[src/rtl/df_pkg.sv]
// Shared definitions for the direct form filter front end: loader state
// encoding and the unity default coefficient helper.
package df_pkg;

  typedef enum logic [1:0] {
    ST_IDLE    = 2'd0,
    ST_LOAD    = 2'd1,
    ST_PENDING = 2'd2
  } loader_state_e;

  // Unity coefficient 2^q; callers truncate to their coefficient width.
  function automatic logic [63:0] df_unity_coeff(input int unsigned q);
    return 64'd1 << q;
  endfunction

endpackage

[src/rtl/df_coeff_bank.sv]
// N+1 entry coefficient register bank with a single-tap write port and a
// load-all port; resets to a unity passthrough set (tap 0 = 2^Q).
module df_coeff_bank
  import df_pkg::*;
#(
  parameter int N           = 3,
  parameter int COEFF_WIDTH = 16,
  parameter int Q           = 14,
  parameter int ADDR_WIDTH  = 4
) (
  input  logic                         clk,
  input  logic                         rst,
  input  logic                         wr_en_i,
  input  logic [ADDR_WIDTH-1:0]        wr_addr_i,
  input  logic [COEFF_WIDTH-1:0]       wr_data_i,
  input  logic                         load_i,
  input  logic [COEFF_WIDTH*(N+1)-1:0] load_data_i,
  output logic [COEFF_WIDTH*(N+1)-1:0] taps_o
);

  localparam int BW = COEFF_WIDTH * (N + 1);
  localparam logic [BW-1:0] RESET_TAPS = BW'(COEFF_WIDTH'(df_unity_coeff(Q)));

  logic [BW-1:0] taps_q, taps_d;

  always_comb begin
    // NOTE: default assignment first so no path leaves taps_d unassigned (no latch).
    taps_d = taps_q;
    if (load_i) begin
      taps_d = load_data_i;
    end else if (wr_en_i) begin
      // Out-of-range addresses match no tap and are silently dropped here.
      for (int t = 0; t <= N; t++) begin
        if (wr_addr_i == ADDR_WIDTH'(t)) taps_d[COEFF_WIDTH*t +: COEFF_WIDTH] = wr_data_i;
      end
    end
  end

  // NOTE: the bank is a handful of flops, not a RAM, so it is reset to a defined set.
  always_ff @(posedge clk or posedge rst) begin
    if (rst) taps_q <= RESET_TAPS;
    else     taps_q <= taps_d;
  end

  assign taps_o = taps_q;

endmodule

[src/rtl/df_coeff_loader.sv]
// Coefficient loader: stages taps in a shadow bank and commits them atomically
// on a sample strobe. Optional readback port enabled by DF_COEFF_READBACK_EN.
module df_coeff_loader
  import df_pkg::*;
#(
  parameter int N           = 3,
  parameter int COEFF_WIDTH = 16,
  parameter int Q           = 14,
  parameter int ADDR_WIDTH  = 4
) (
  input  logic                         clk,
  input  logic                         rst,
  input  logic                         wr_valid,
  output logic                         wr_ready,
  input  logic [ADDR_WIDTH-1:0]        wr_addr,
  input  logic [COEFF_WIDTH-1:0]       wr_data,
  input  logic                         wr_last,
  input  logic                         sample_strobe,
  input  logic                         err_clr,
`ifdef DF_COEFF_READBACK_EN
  input  logic [ADDR_WIDTH-1:0]        rd_addr,
  output logic [COEFF_WIDTH-1:0]       rd_data,
`endif
  output logic [COEFF_WIDTH*(N+1)-1:0] packed_coeffs,
  output logic                         coeff_update,
  output logic                         pending,
  output logic                         err
);

  localparam int BW = COEFF_WIDTH * (N + 1);
  localparam logic [ADDR_WIDTH-1:0] MAX_ADDR = ADDR_WIDTH'(N);

  loader_state_e state_q;
  logic          wr_ready_q, pending_q, coeff_update_q, err_q;
  logic          wr_accept, addr_oob, commit;
  logic [BW-1:0] shadow_taps;

  assign wr_accept = wr_valid & wr_ready_q;
  assign addr_oob  = wr_addr > MAX_ADDR;
  assign commit    = (state_q == ST_PENDING) & sample_strobe;

  // NOTE: sequential state uses non-blocking assignments only.
  always_ff @(posedge clk or posedge rst) begin
    if (rst) begin
      state_q        <= ST_IDLE;
      wr_ready_q     <= 1'b1;
      pending_q      <= 1'b0;
      coeff_update_q <= 1'b0;
      err_q          <= 1'b0;
    end else begin
      coeff_update_q <= 1'b0;
      case (state_q)
        ST_IDLE, ST_LOAD: begin
          if (wr_accept) begin
            if (wr_last) begin
              state_q    <= ST_PENDING;
              wr_ready_q <= 1'b0;
              pending_q  <= 1'b1;
            end else begin
              state_q <= ST_LOAD;
            end
          end
        end
        ST_PENDING: begin
          if (sample_strobe) begin
            state_q        <= ST_IDLE;
            wr_ready_q     <= 1'b1;
            pending_q      <= 1'b0;
            coeff_update_q <= 1'b1;
          end
        end
        default: begin
          state_q    <= ST_IDLE;
          wr_ready_q <= 1'b1;
          pending_q  <= 1'b0;
        end
      endcase
      // A new error outranks a simultaneous clear.
      if (wr_accept && addr_oob) err_q <= 1'b1;
      else if (err_clr)          err_q <= 1'b0;
    end
  end

  df_coeff_bank #(
    .N(N), .COEFF_WIDTH(COEFF_WIDTH), .Q(Q), .ADDR_WIDTH(ADDR_WIDTH)
  ) u_shadow (
    .clk         (clk),
    .rst         (rst),
    .wr_en_i     (wr_accept),
    .wr_addr_i   (wr_addr),
    .wr_data_i   (wr_data),
    .load_i      (1'b0),
    .load_data_i ({BW{1'b0}}),
    .taps_o      (shadow_taps)
  );

  df_coeff_bank #(
    .N(N), .COEFF_WIDTH(COEFF_WIDTH), .Q(Q), .ADDR_WIDTH(ADDR_WIDTH)
  ) u_active (
    .clk         (clk),
    .rst         (rst),
    .wr_en_i     (1'b0),
    .wr_addr_i   ({ADDR_WIDTH{1'b0}}),
    .wr_data_i   ({COEFF_WIDTH{1'b0}}),
    .load_i      (commit),
    .load_data_i (shadow_taps),
    .taps_o      (packed_coeffs)
  );

`ifdef DF_COEFF_READBACK_EN
  logic [COEFF_WIDTH-1:0] rd_data_q;

  always_ff @(posedge clk or posedge rst) begin
    if (rst) begin
      rd_data_q <= '0;
    end else begin
      rd_data_q <= '0;
      for (int t = 0; t <= N; t++) begin
        if (rd_addr == ADDR_WIDTH'(t)) rd_data_q <= shadow_taps[COEFF_WIDTH*t +: COEFF_WIDTH];
      end
    end
  end

  assign rd_data = rd_data_q;
`endif

  assign wr_ready     = wr_ready_q;
  assign pending      = pending_q;
  assign coeff_update = coeff_update_q;
  assign err          = err_q;

endmodule
[config.mk]
export PLATFORM = ihp-sg13g2
export DESIGN_NAME = df_coeff_loader
export DESIGN_NICKNAME = d
export VERILOG_FILES = /design/src/rtl/df_pkg.sv /design/src/rtl/df_coeff_bank.sv /design/src/rtl/df_coeff_loader.sv
export SDC_FILE = /design/constraint.sdc
export NUM_CORES = 1
export LEC_CHECK = 0
export ABC_AREA = 1
export BUFFER_PORTS_ARGS = -buffer_cell sg13g2_buf_2
export CORE_MARGIN = 20
export CORE_UTILIZATION = 30
export DETAILED_ROUTE_END_ITERATION = 16
export GPL_ROUTABILITY_DRIVEN = 1
export SYNTH_ARGS = -nofsm -noshare
export SYNTH_HDL_FRONTEND = slang
export SYNTH_HIERARCHICAL = 1
export SYNTH_SLANG_ARGS = --single-unit
[constraint.sdc]
create_clock -name clk -period 2 [get_ports clk]
set_input_delay 0.1 -clock clk [delete_from_list [all_inputs] [get_ports clk]]
set_output_delay 0.1 -clock clk [all_outputs]
set_load 0.01 [all_outputs]
[ihp-sg13g2_excerpts/config.mk]
# From ihp-sg13g2/config.mk (excerpt)
# The design's config.mk overrides what is set with ?=.
export DONT_USE_CELLS += \
sg13g2_lgcp_1 \
sg13g2_sighold \
sg13g2_slgcp_1 \
sg13g2_dfrbp_2
export CORE_MARGIN ?= 17.5
export PLACE_DENSITY ?= 0.65
export MIN_ROUTING_LAYER    ?= Metal2
export MAX_ROUTING_LAYER    ?= Metal5
[ihp-sg13g2_excerpts/tech.lef]
# From ihp-sg13g2/lef/sg13g2_tech.lef (excerpt)
LAYER Metal1
  TYPE ROUTING ;
  DIRECTION HORIZONTAL ;
  PITCH 0.42 ;
  WIDTH 0.16 ;
END Metal1
LAYER Metal2
  TYPE ROUTING ;
  DIRECTION VERTICAL ;
  PITCH 0.48 ;
  WIDTH 0.20 ;
END Metal2
LAYER Metal3
  TYPE ROUTING ;
  DIRECTION HORIZONTAL ;
  PITCH 0.42 ;
  WIDTH 0.20 ;
END Metal3
LAYER Metal4
  TYPE ROUTING ;
  DIRECTION VERTICAL ;
  PITCH 0.48 ;
  WIDTH 0.20 ;
END Metal4
LAYER Metal5
  TYPE ROUTING ;
  DIRECTION HORIZONTAL ;
  PITCH 0.42 ;
  WIDTH 0.20 ;
END Metal5
# From ihp-sg13g2/lef/sg13g2_stdcell.lef (excerpt)
SITE CoreSite
  CLASS CORE ;
  SIZE 0.48 BY 3.78 ;
END CoreSite
[ihp-sg13g2_excerpts/setRC.tcl]
# From ihp-sg13g2/setRC.tcl (excerpt)
# Resistance in kohm and capacitance in pF, per um of wire. Final timing uses extracted values instead.
set_layer_rc -layer Metal2 -resistance 2.53519E-03 -capacitance 1.69121E-04
set_layer_rc -layer Metal3 -resistance 1.54329E-03 -capacitance 1.82832E-04
set_layer_rc -layer Metal4 -resistance 6.31424E-04 -capacitance 1.66454E-04
set_layer_rc -layer Metal5 -resistance 6.84051E-04 -capacitance 8.57431E-05
set_wire_rc -signal -resistance 2.07259E-03 -capacitance 1.73072E-04
set_wire_rc -clock -resistance 2.48603E-03 -capacitance 1.44812E-04
[ihp-sg13g2_excerpts/cells.lib]
/* An excerpt, not the whole library; the values are those that the flow read. It holds, for a
   selection of cell families, the type with the most total area after synthesis of run 1. It also
   covers part of the worst setup path after layout of run 1. Some of that path's arcs have their
   delay table, with only the index points near the path's slews and loads. Everything else is left
   out. */
/* ihp-sg13g2/lib/sg13g2_stdcell_typ_1p20V_25C.lib */
library (sg13g2_stdcell_typ_1p20V_25C) {
  delay_model : table_lookup;
  capacitive_load_unit (1,pf);
  leakage_power_unit : "1pW";
  time_unit : "1ns";
  voltage_unit : "1V";
  input_threshold_pct_fall : 50;
  input_threshold_pct_rise : 50;
  nom_temperature : 25;
  nom_voltage : 1.2;
  output_threshold_pct_fall : 50;
  output_threshold_pct_rise : 50;
  slew_lower_threshold_pct_fall : 20;
  slew_lower_threshold_pct_rise : 20;
  slew_upper_threshold_pct_fall : 80;
  slew_upper_threshold_pct_rise : 80;
  operating_conditions (sg13g2_stdcell_typ_1p20V_25C) {
    process : 1;
    temperature : 25;
    voltage : 1.2;
  }
  lu_table_template (TIMING_DELAY_7x7ds1) {
    variable_1 : input_net_transition;
    variable_2 : total_output_net_capacitance;
  }
  cell (sg13g2_buf_1) {
    area : 7.2576;
    pin (X) {
      direction : "output";
      function : "A";
      timing () {
        related_pin : "A";
        timing_sense : positive_unate;
        timing_type : combinational;
        cell_fall (TIMING_DELAY_7x7ds1) {
          index_1 ("0.0186, 0.0966, 0.174");
          index_2 ("0.001, 0.0234, 0.039, 0.0648");
          values ( \
            "0.0526983, 0.107891, 0.142774, 0.200168", \
            "0.0854813, 0.142136, 0.177085, 0.234525", \
            "0.105421, 0.163464, 0.198522, 0.256115" \
          );
        }
      }
    }
    pin (A) {
      direction : "input";
      capacitance : 0.00226339;
    }
  }
  cell (sg13g2_buf_2) {
    area : 9.072;
    pin (X) {
      direction : "output";
      function : "A";
      timing () {
        related_pin : "A";
        timing_sense : positive_unate;
        timing_type : combinational;
        cell_fall (TIMING_DELAY_7x7ds1) {
          index_1 ("0.0186, 0.0966");
          index_2 ("0.001, 0.0468, 0.078");
          values ( \
            "0.0610477, 0.122568, 0.157706", \
            "0.0973287, 0.160149, 0.195372" \
          );
        }
      }
    }
    pin (A) {
      direction : "input";
      capacitance : 0.00261926;
    }
  }
  cell (sg13g2_dfrbpq_1) {
    area : 48.9888;
    cell_leakage_power : 510.516;
    pin (Q) {
      direction : "output";
      function : "IQ";
      timing () {
        related_pin : "CLK";
        timing_sense : non_unate;
        timing_type : rising_edge;
        cell_rise (TIMING_DELAY_7x7ds1) {
          index_1 ("0.0186, 0.0966, 0.174");
          index_2 ("0.001, 0.0234");
          values ( \
            "0.156312, 0.221556", \
            "0.193883, 0.259702", \
            "0.219552, 0.28525" \
          );
        }
      }
    }
    pin (CLK) {
      direction : "input";
      capacitance : 0.00276968;
    }
    pin (D) {
      direction : "input";
      capacitance : 0.00141962;
    }
    pin (RESET_B) {
      direction : "input";
      capacitance : 0.00508666;
    }
    ff (IQ,IQN) {
      clear : "RESET_B'";
      clocked_on : "CLK";
      next_state : "D";
    }
  }
  cell (sg13g2_inv_1) {
    area : 5.4432;
    cell_leakage_power : 63.0032;
    pin (Y) {
      direction : "output";
      function : "!(A)";
    }
    pin (A) {
      direction : "input";
      capacitance : 0.00286745;
    }
  }
  cell (sg13g2_inv_2) {
    area : 7.2576;
    pin (Y) {
      direction : "output";
      function : "!(A)";
      timing () {
        related_pin : "A";
        timing_sense : negative_unate;
        timing_type : combinational;
        cell_fall (TIMING_DELAY_7x7ds1) {
          index_1 ("0.0186, 0.0966, 0.174, 0.3294");
          index_2 ("0.001, 0.0468");
          values ( \
            "0.0173028, 0.0716669", \
            "0.0342181, 0.117249", \
            "0.0429622, 0.15119", \
            "0.0539328, 0.201876" \
          );
        }
      }
    }
    pin (A) {
      direction : "input";
      capacitance : 0.00567488;
    }
  }
  cell (sg13g2_nand2_2) {
    area : 10.8864;
    cell_leakage_power : 160.595;
    pin (Y) {
      direction : "output";
      function : "!(A*B)";
    }
    pin (A) {
      direction : "input";
      capacitance : 0.00559162;
    }
    pin (B) {
      direction : "input";
      capacitance : 0.00571313;
    }
  }
  cell (sg13g2_nand3_1) {
    area : 9.072;
    pin (Y) {
      direction : "output";
      function : "!(A*B*C)";
      timing () {
        related_pin : "B";
        timing_sense : negative_unate;
        timing_type : combinational;
        cell_rise (TIMING_DELAY_7x7ds1) {
          index_1 ("0.0966, 0.174, 0.3294");
          index_2 ("0.001, 0.0234");
          values ( \
            "0.057047, 0.136423", \
            "0.0721303, 0.171405", \
            "0.0919035, 0.226326" \
          );
        }
      }
    }
    pin (A) {
      direction : "input";
      capacitance : 0.00287977;
    }
    pin (B) {
      direction : "input";
      capacitance : 0.00300949;
    }
    pin (C) {
      direction : "input";
      capacitance : 0.00297917;
    }
  }
  cell (sg13g2_nor3_1) {
    area : 9.072;
    pin (Y) {
      direction : "output";
      function : "!(A+B+C)";
      timing () {
        related_pin : "B";
        timing_sense : negative_unate;
        timing_type : combinational;
        cell_rise (TIMING_DELAY_7x7ds1) {
          index_1 ("0.0186, 0.0966, 0.174");
          index_2 ("0.001, 0.0234, 0.039");
          values ( \
            "0.0713288, 0.270165, 0.406929", \
            "0.0964829, 0.298894, 0.436026", \
            "0.112423, 0.325133, 0.462346" \
          );
        }
      }
    }
    pin (A) {
      direction : "input";
      capacitance : 0.00301098;
    }
    pin (B) {
      direction : "input";
      capacitance : 0.00302226;
    }
    pin (C) {
      direction : "input";
      capacitance : 0.00289876;
    }
  }
  cell (sg13g2_o21ai_1) {
    area : 9.072;
    cell_leakage_power : 126.64;
    pin (Y) {
      direction : "output";
      function : "!((A1+A2)*B1)";
    }
    pin (A1) {
      direction : "input";
      capacitance : 0.00337155;
    }
    pin (A2) {
      direction : "input";
      capacitance : 0.0033406;
    }
    pin (B1) {
      direction : "input";
      capacitance : 0.00320963;
    }
  }
}
**Cells and area after synthesis of run 1, for the excerpt's cell types**

Cells by type:

| cell | count | area (um^2) |
|---|---|---|
| dfrbpq_1 | 134 | 6,564.5 |
| nand2_2 | 170 | 1,850.7 |
| nand3_1 | 138 | 1,251.9 |
| o21ai_1 | 128 | 1,161.2 |
| inv_1 | 140 | 762.0 |
| buf_2 | 34 | 308.4 |
| inv_2 | 4 | 29.0 |
| nor3_1 | 1 | 9.1 |
| other types (11) | 170 | 1,582.2 |
| all cells | 919 | 13,519.1 |

**Slew, load and delay along the final worst setup path of run 1**

Loads are pin plus wire capacitance. Wire resistance can move a delay away from a plain table lookup.

- Path type: reg2reg
- Launch clock arrival: 0.3620 ns

Arc by arc:

| cell | pins | edges | wire delay to the input (ns) | input transition (ns) | load capacitance (pF) | cell delay (ns) | arrival at the output (ns) |
|---|---|---|---|---|---|---|---|
| dfrbpq_1 | CLK->Q | rise->rise | 0.0000 | 0.0219 | 0.0104 | 0.1852 | 0.5472 |
| inv_2 | A->Y | rise->fall | 0.0001 | 0.0515 | 0.0185 | 0.0497 | 0.5969 |
| nor3_1 | B->Y | fall->rise | 0.0001 | 0.0390 | 0.0160 | 0.2114 | 0.8084 |
| inv_2 | A->Y | rise->fall | 0.0003 | 0.2288 | 0.0248 | 0.1098 | 0.9185 |
| buf_2 | A->X | fall->fall | 0.0006 | 0.0842 | 0.0274 | 0.1273 | 1.0464 |
| buf_1 | A->X | fall->fall | 0.0006 | 0.0550 | 0.0331 | 0.1451 | 1.1922 |
| buf_1 | A->X | fall->fall | 0.0003 | 0.1081 | 0.0367 | 0.1745 | 1.3669 |
| buf_1 | A->X | fall->fall | 0.0012 | 0.1194 | 0.0418 | 0.1892 | 1.5573 |
| nand3_1 | B->Y | fall->rise | 0.0008 | 0.1346 | 0.0075 | 0.0901 | 1.6483 |
| nand2_2 | B->Y | rise->fall | 0.0001 | 0.0662 | 0.0041 | 0.0554 | 1.7038 |

- Arrival time: 1.7038 ns
- Required time: 2.2457 ns
- Slack: 0.5419 ns

==> reports/qor.txt, run 1 <==
Final Total Pwr: 0.009982 W
Initial core utilization: 30.72%
Root Buffer: buf_8
Dominant cells by area after synthesis: dfrbpq_1 49%, nand2_2 14%, nand3_1 9.3%, o21ai_1 8.6%, nand2_1 7.2%
CP Max Fanout: 8
Violated checks: max-fanout violations
RSZ-0062 raised after global routing: no
Height of the die: 252.3 um
Most common cell after layout, fill and taps aside: nand2_2
Register area: 0.006565 mm2
Area Overhead vs Synth: 20.98%
Port bufs: 93
Die ar.: 0.06365 mm2
Unique cell type count in the Yosys netlist: 19
CP arrival: 1.70 ns
Rows: 55
Final Cell Area: 0.01636 mm2
Most frequent cells in the layout: 170 x nand2_2, 146 x inv_1, 138 x nand3_1, 135 x nand2_1, 134 x dfrbpq_1
Grt ovf: 0
Die Wd: 252.3 um
RD Place Congestion: 0.5217
Clock Skews: 0.008962 ns
# setup viols final: 0
Post-route ant nets: 0
Worst vdd ir: 23.67 mV
Period utilization: 72.91%
Startpoint types: flop
N_diodes: 0
DRT iter0 DRCs: 266
Area leader, netlist: dfrbpq_1
Setup WS post-layout: 0.5419 ns
Synthesized cell area: 0.01352 mm2
CTS Buf Count: 49
Vias in the first global route: 6,607
CP Data Required Time: 2.25 ns
Post-detail-place hpwl: 22,040 um
Min-Delay Path Class: input port to flop
Tapcell Cnt: 0
Final WL: 28,500 um
GRT Overall Usage: 6.068%
Number of fill cells in the layout: 2,848
Clk buf depth: 3
Residual DRC count: 0
NumNets Final: 1,197
DR vias: 6,288
WL Metal2: 13,900 um
# IOs: 94
Drt first pass iters: 4
Area post-placement: 0.01475 mm2
Number of setup buffers added after CTS: 0
Final core utilization: 37.16%
Area of the multi-input gates: 0.005354 mm2
CTS tree: done
First-pass GRT wire length: 44,270 um
Final hold violation count: 0
H-tree Lvls: 5
Max Freq: 685.8 MHz
Avg WL per Cell: 24.26 um
Pwr dens: 610.3 mW/mm2
Commonest register cell after synthesis: dfrbpq_1
Core footprint: 0.04401 mm2
Ys Warns: 5
Via density: 5.351
Slew headroom: 89.10%
Detail Route Metal4 WL: 850 um
Max-Cap Viols: 0
Cell count after synthesis: 919
Outcome: complete, but fails checks
Initial antenna violation count: 0
CTS Sinks: 134
FF+latch count, synth: 134
Crit path kind: flop to flop
Worst-Margin Slew: 0.2732 ns
Top Layer Used: Metal4
Max Transition Viols Final: 0
Clk slew on worst S/H paths: 0.02 ns
Pins over their fanout limit: 1
Place WS: 0.5306 ns
Sequential share of the synthesized area: 48.56%
Synth top area share: 48.56%
Worst skew pair latency: 0.37 ns
Share of post-route cells with drive strength above 1: 27.83%
Mean Syn Cell Area: 14.71 um2
Post-cts sizing count: 0
Crit. End Element: flop
Leakage Power: 1825 nW
Largest net degree at the start of global routing: 148
Sum Neg Setup Slack: 0 ns
Post-layout min period: 1.458 ns
Wire length on Metal3: 13,750 um
-- synth_stat cells (2+ instances only) --
master / instances
a21oi_1: 3
buf_16: 2
buf_2: 34
buf_4: 10
buf_8: 10
dfrbpq_1: 134
inv_1: 140
inv_2: 4
inv_4: 2
nand2_1: 135
nand2_2: 170
nand3_1: 138
nor2_2: 4
o21ai_1: 128
-- timing repair --
action,4_1_cts,5_1_grt
hold endpoints to repair,5,0
hold buffers,4,0
setup endpoints to repair,0,0
-- state kept, by name, summed over array words and instances, names as in the netlist --
signal	count
u_active/taps_o	64
u_shadow/taps_o	64
state_q	2
coeff_update	1
err	1
pending	1
wr_ready	1
-- per-stage QoR --
step                      std cells  hold slack, ns
after floorplan                1009          0.1810
after global placement         1116          0.2411
after CTS                      1175         0.01129
after global routing           1175         0.01544
after detailed placement       1116          0.2462
final                          1175         0.03377
-- worst max-delay path: stages, from the launching register on --
cell and delay [ns]:
dfrbpq_1 0.19, inv_2 0.05, nor3_1 0.21, inv_2 0.11
buf_2 0.13, buf_1 0.15, buf_1 0.17, buf_1 0.19
nand3_1 0.09, nand2_2 0.06
-- metal layers --
layer	vias to the layer above	track usage (%)
Metal1	3401	-
Metal2	2783	14.25
Metal3	104	10.36
Metal4	0	0.04744
Metal5	-	0
-- kinds of logic (layout without fill, tap and decap cells) --
group / Yosys count / count (layout) / synth area share (%)
buffers and inverters: 202 / 368 / 11.78
other: 1 / 91 / 0.05368
DFF: 134 / 134 / 48.56
and+or+nand+nor: 451 / 451 / 30.81
AOI/OAI and AO/OA: 131 / 131 / 8.791
-- report_power, final --
part | internal [W] | switching (W)
combinational | 0.000758 | 0.000940
clock | 0.00238 | 0.000975
sequential | 0.00464 | 0.000291
total | 0.00777 | 0.00221
-- final cells by class --
cell class                      count  area share [%]
Clock buffer                       49           9.197
Tie cell                           91           4.038
Timing Repair Buffer              167           8.720
Sequential cell                   134           40.14
Inverter                          146           4.970
Multi-Input combinational cell    582           32.74
Clock inverter                      6          0.1997
-- worst paths after layout --
check | cells past startpoint | start | slack [ns] | end
max | 9 | state_q[1] | 0.54 | u_active/taps_o[7]
min | 5 | wr_valid | 0.03 | state_q[1]
max reg2reg | 9 | state_q[1] | 0.54 | u_active/taps_o[7]
min reg2reg | 2 | pending | 0.29 | pending
max in group asynchronous | 4 | rst | 1.29 | u_active/taps_o[7]
min in group asynchronous | 2 | rst | 0.09 | state_q[0]
Power figures use the tool's default switching activity.
==> run 2, diff against run 1 <==
==> constraint.sdc (replaced) <==
create_clock -name clk -period 1.3 [get_ports clk]
set_input_delay 0.065 -clock clk [delete_from_list [all_inputs] [get_ports clk]]
set_output_delay 0.065 -clock clk [all_outputs]
set_load 0.01 [all_outputs]
==> reports/qor.txt, run 2 (synthesized netlist as in run 1, its figures left out) <==
Final hold slack: 0.02803 ns (-0.005746 ns)
Initial antenna violation count: 0 (unchanged)
Grt ovf: 0 (unchanged)
Startpoint types: flop
# IOs: 94 (unchanged)
Pwr dens: 927.7 mW/mm2 (+52%)
Clock Skews: 0.007752 ns (-0.001210 ns)
Clk buf depth: 3 (unchanged)
Reg2reg setup slack: 0.14 ns (-0.40 ns)
Residual DRC count: 0 (unchanged)
DRT iter0 DRCs: 313 (+18%)
Number of setup buffers added after CTS: 0 (unchanged)
Finished Layout Cells: 1,191 (+1.4%)
R2R Path Start: wr_ready
H-tree Lvls: 5 (unchanged)
Share of post-route cells with drive strength above 1: 29.30% (+1.5 points)
Area post-placement: 0.01500 mm2 (+1.7%)
Via density: 5.345 (-0.12%)
Final WL: 29,320 um (+2.9%)
Setup WS post-layout: 0.1427 ns (-0.3992 ns)
Crit path kind: flop to flop
Core footprint: 0.04401 mm2 (unchanged)
Final Cell Area: 0.01664 mm2 (+1.7%)
Worst skew pair latency: 0.37 ns (about the same)
Worst-Margin Slew: 0.2448 ns (-0.02837 ns)
RD Place Congestion: 0.5202 (-0.29%)
Tapcell Cnt: 0 (unchanged)
Clk slew on worst S/H paths: 0.03 ns (about the same)
Outcome: complete, but fails checks
Most common cell after layout, fill and taps aside: nand2_2
Cells on worst reg2reg path: 10 (+1)
Slew headroom: 90.24% (+1.1 points)
Place WS: 0.08488 ns (-0.4457 ns)
CTS tree: done
# setup viols final: 0 (unchanged)
Die ar.: 0.06365 mm2 (unchanged)
Max-Cap Viols: 0 (unchanged)
Height of the die: 252.3 um (unchanged)
Min-Delay Path Class: input port to flop
Max Transition Viols Final: 0 (unchanged)
CP Max Fanout: 7 (-1)
Placed Cells: 1,130 (+1.3%)
Violated checks: max-fanout violations
Post-detail-place hpwl: 22,740 um (+3.2%)
Area Overhead vs Synth: 23.08%
Period utilization: 89.02% (+16 points)
Drt first pass iters: 4 (unchanged)
RSZ-0062 raised after global routing: no
GRT Overall Usage: 6.129% (+0.061 points)
Max Freq: 864.1 MHz (+26%)
Pins over their fanout limit: 1 (unchanged)
Critical Path Start: wr_ready
Rows: 55 (unchanged)
N_diodes: 0 (unchanged)
First-pass GRT wire length: 44,760 um (+1.1%)
Root Buffer: buf_8
Post-route ant nets: 0 (unchanged)
Worst reg2reg endpoint: u_shadow/taps_o[37]
Initial core utilization: 30.72% (unchanged)
Avg WL per Cell: 24.62 um (+1.5%)
CTS Sinks: 134 (unchanged)
Vias in the first global route: 6,518 (-1.3%)
Final hold violation count: 0 (unchanged)
Most frequent cells in the layout: 170 x nand2_2, 144 x inv_1, 138 x nand3_1, 135 x nand2_1, 134 x dfrbpq_1
CP Data Required Time: 1.55 ns (-0.70 ns)
CP arrival: 1.41 ns (-0.29 ns)
Post-layout min period: 1.157 ns (-0.3008 ns)
Die Wd: 252.3 um (unchanged)
NumNets Final: 1,213 (+1.3%)
Largest net degree at the start of global routing: 148 (unchanged)
Sum Neg Setup Slack: 0 ns (unchanged)
Leakage Power: 1815 nW (-0.51%)
CTS Buf Count: 49 (unchanged)
Crit. End Element: flop
DR vias: 6,366 (+1.2%)
Worst vdd ir: 12.11 mV (-49%)
Port bufs: 93 (unchanged)
Setup crit end: u_shadow/taps_o[37]
==> run 2: cell count changes in the layout (fill, tap and decap cells not counted), moves of 5 or more <==
cell and delta:
buf_1 -5, buf_4 +6, buf_8 +5, buf_2 +8
==> run 2: metal layers <==
layer   track usage, %  vias up  wire (um)
Metal5               0        -         41
Metal4               0        2        677
Metal3           10.27      101      13770
Metal2           14.69     2822      14840
Metal1               -     3441          -
==> run 2: timing repair <==
item	in CTS	in global routing
endpoints found under the setup margin	0	32
endpoints found under the hold margin	6	0
hold buffers	6	0
gates resized for setup	0	1
==> run 2: cell type report <==
cell class                      count  area, um2
Tie cell                           91      660.4
Clock inverter                      6      32.66
Sequential cell                   134       6565
Fill cell                        2804      27370
Multi-Input combinational cell    582       5362
Inverter                          146      816.5
Timing Repair Buffer              183       1700
Clock buffer                       49       1504
==> run 2: how the worst min path moves through the flow <==
stage | start | to | slack [ns] | depth (start not counted)
6_report | wr_data[13] | u_shadow/taps_o[13] | 0.03 | 5
5_1_grt | wr_data[13] | u_shadow/taps_o[13] | 0.02 | 5
4_1_cts | wr_data[13] | u_shadow/taps_o[13] | 0.002 | 5
3_5_place_dp | err_clr | err | 0.21 | 2
3_3_place_gp | err_clr | err | 0.21 | 2
2_1_floorplan | err_clr | err | 0.15 | 1
==> run 2: power by group <==
group	internal (W)	switching, W
sequential	0.00714	0.000436
combinational	0.00121	0.00147
clock	0.00366	0.00153
==> run 2: worst max-delay path: stages, from the launching register on <==
cell      delay (ns)
dfrbpq_1        0.19
inv_4           0.03
nand2_2         0.06
inv_2           0.05
inv_1           0.04
nor2_2          0.06
nand3_1         0.14
buf_1           0.16
buf_1           0.16
nand3_1         0.09
nand2_2         0.05
==> run 2: stage by stage <==
| step | total power [W] | util (%) |
|---|---|---|
| 2_1_floorplan | 0.009093 | - |
| 3_3_place_gp | 0.01024 | 34.06 |
| 5_1_grt | 0.01608 | 37.81 |
| 3_5_place_dp | 0.01028 | 34.08 |
| 6_report | 0.01544 | 37.81 |
| 4_1_cts | 0.01552 | 37.79 |
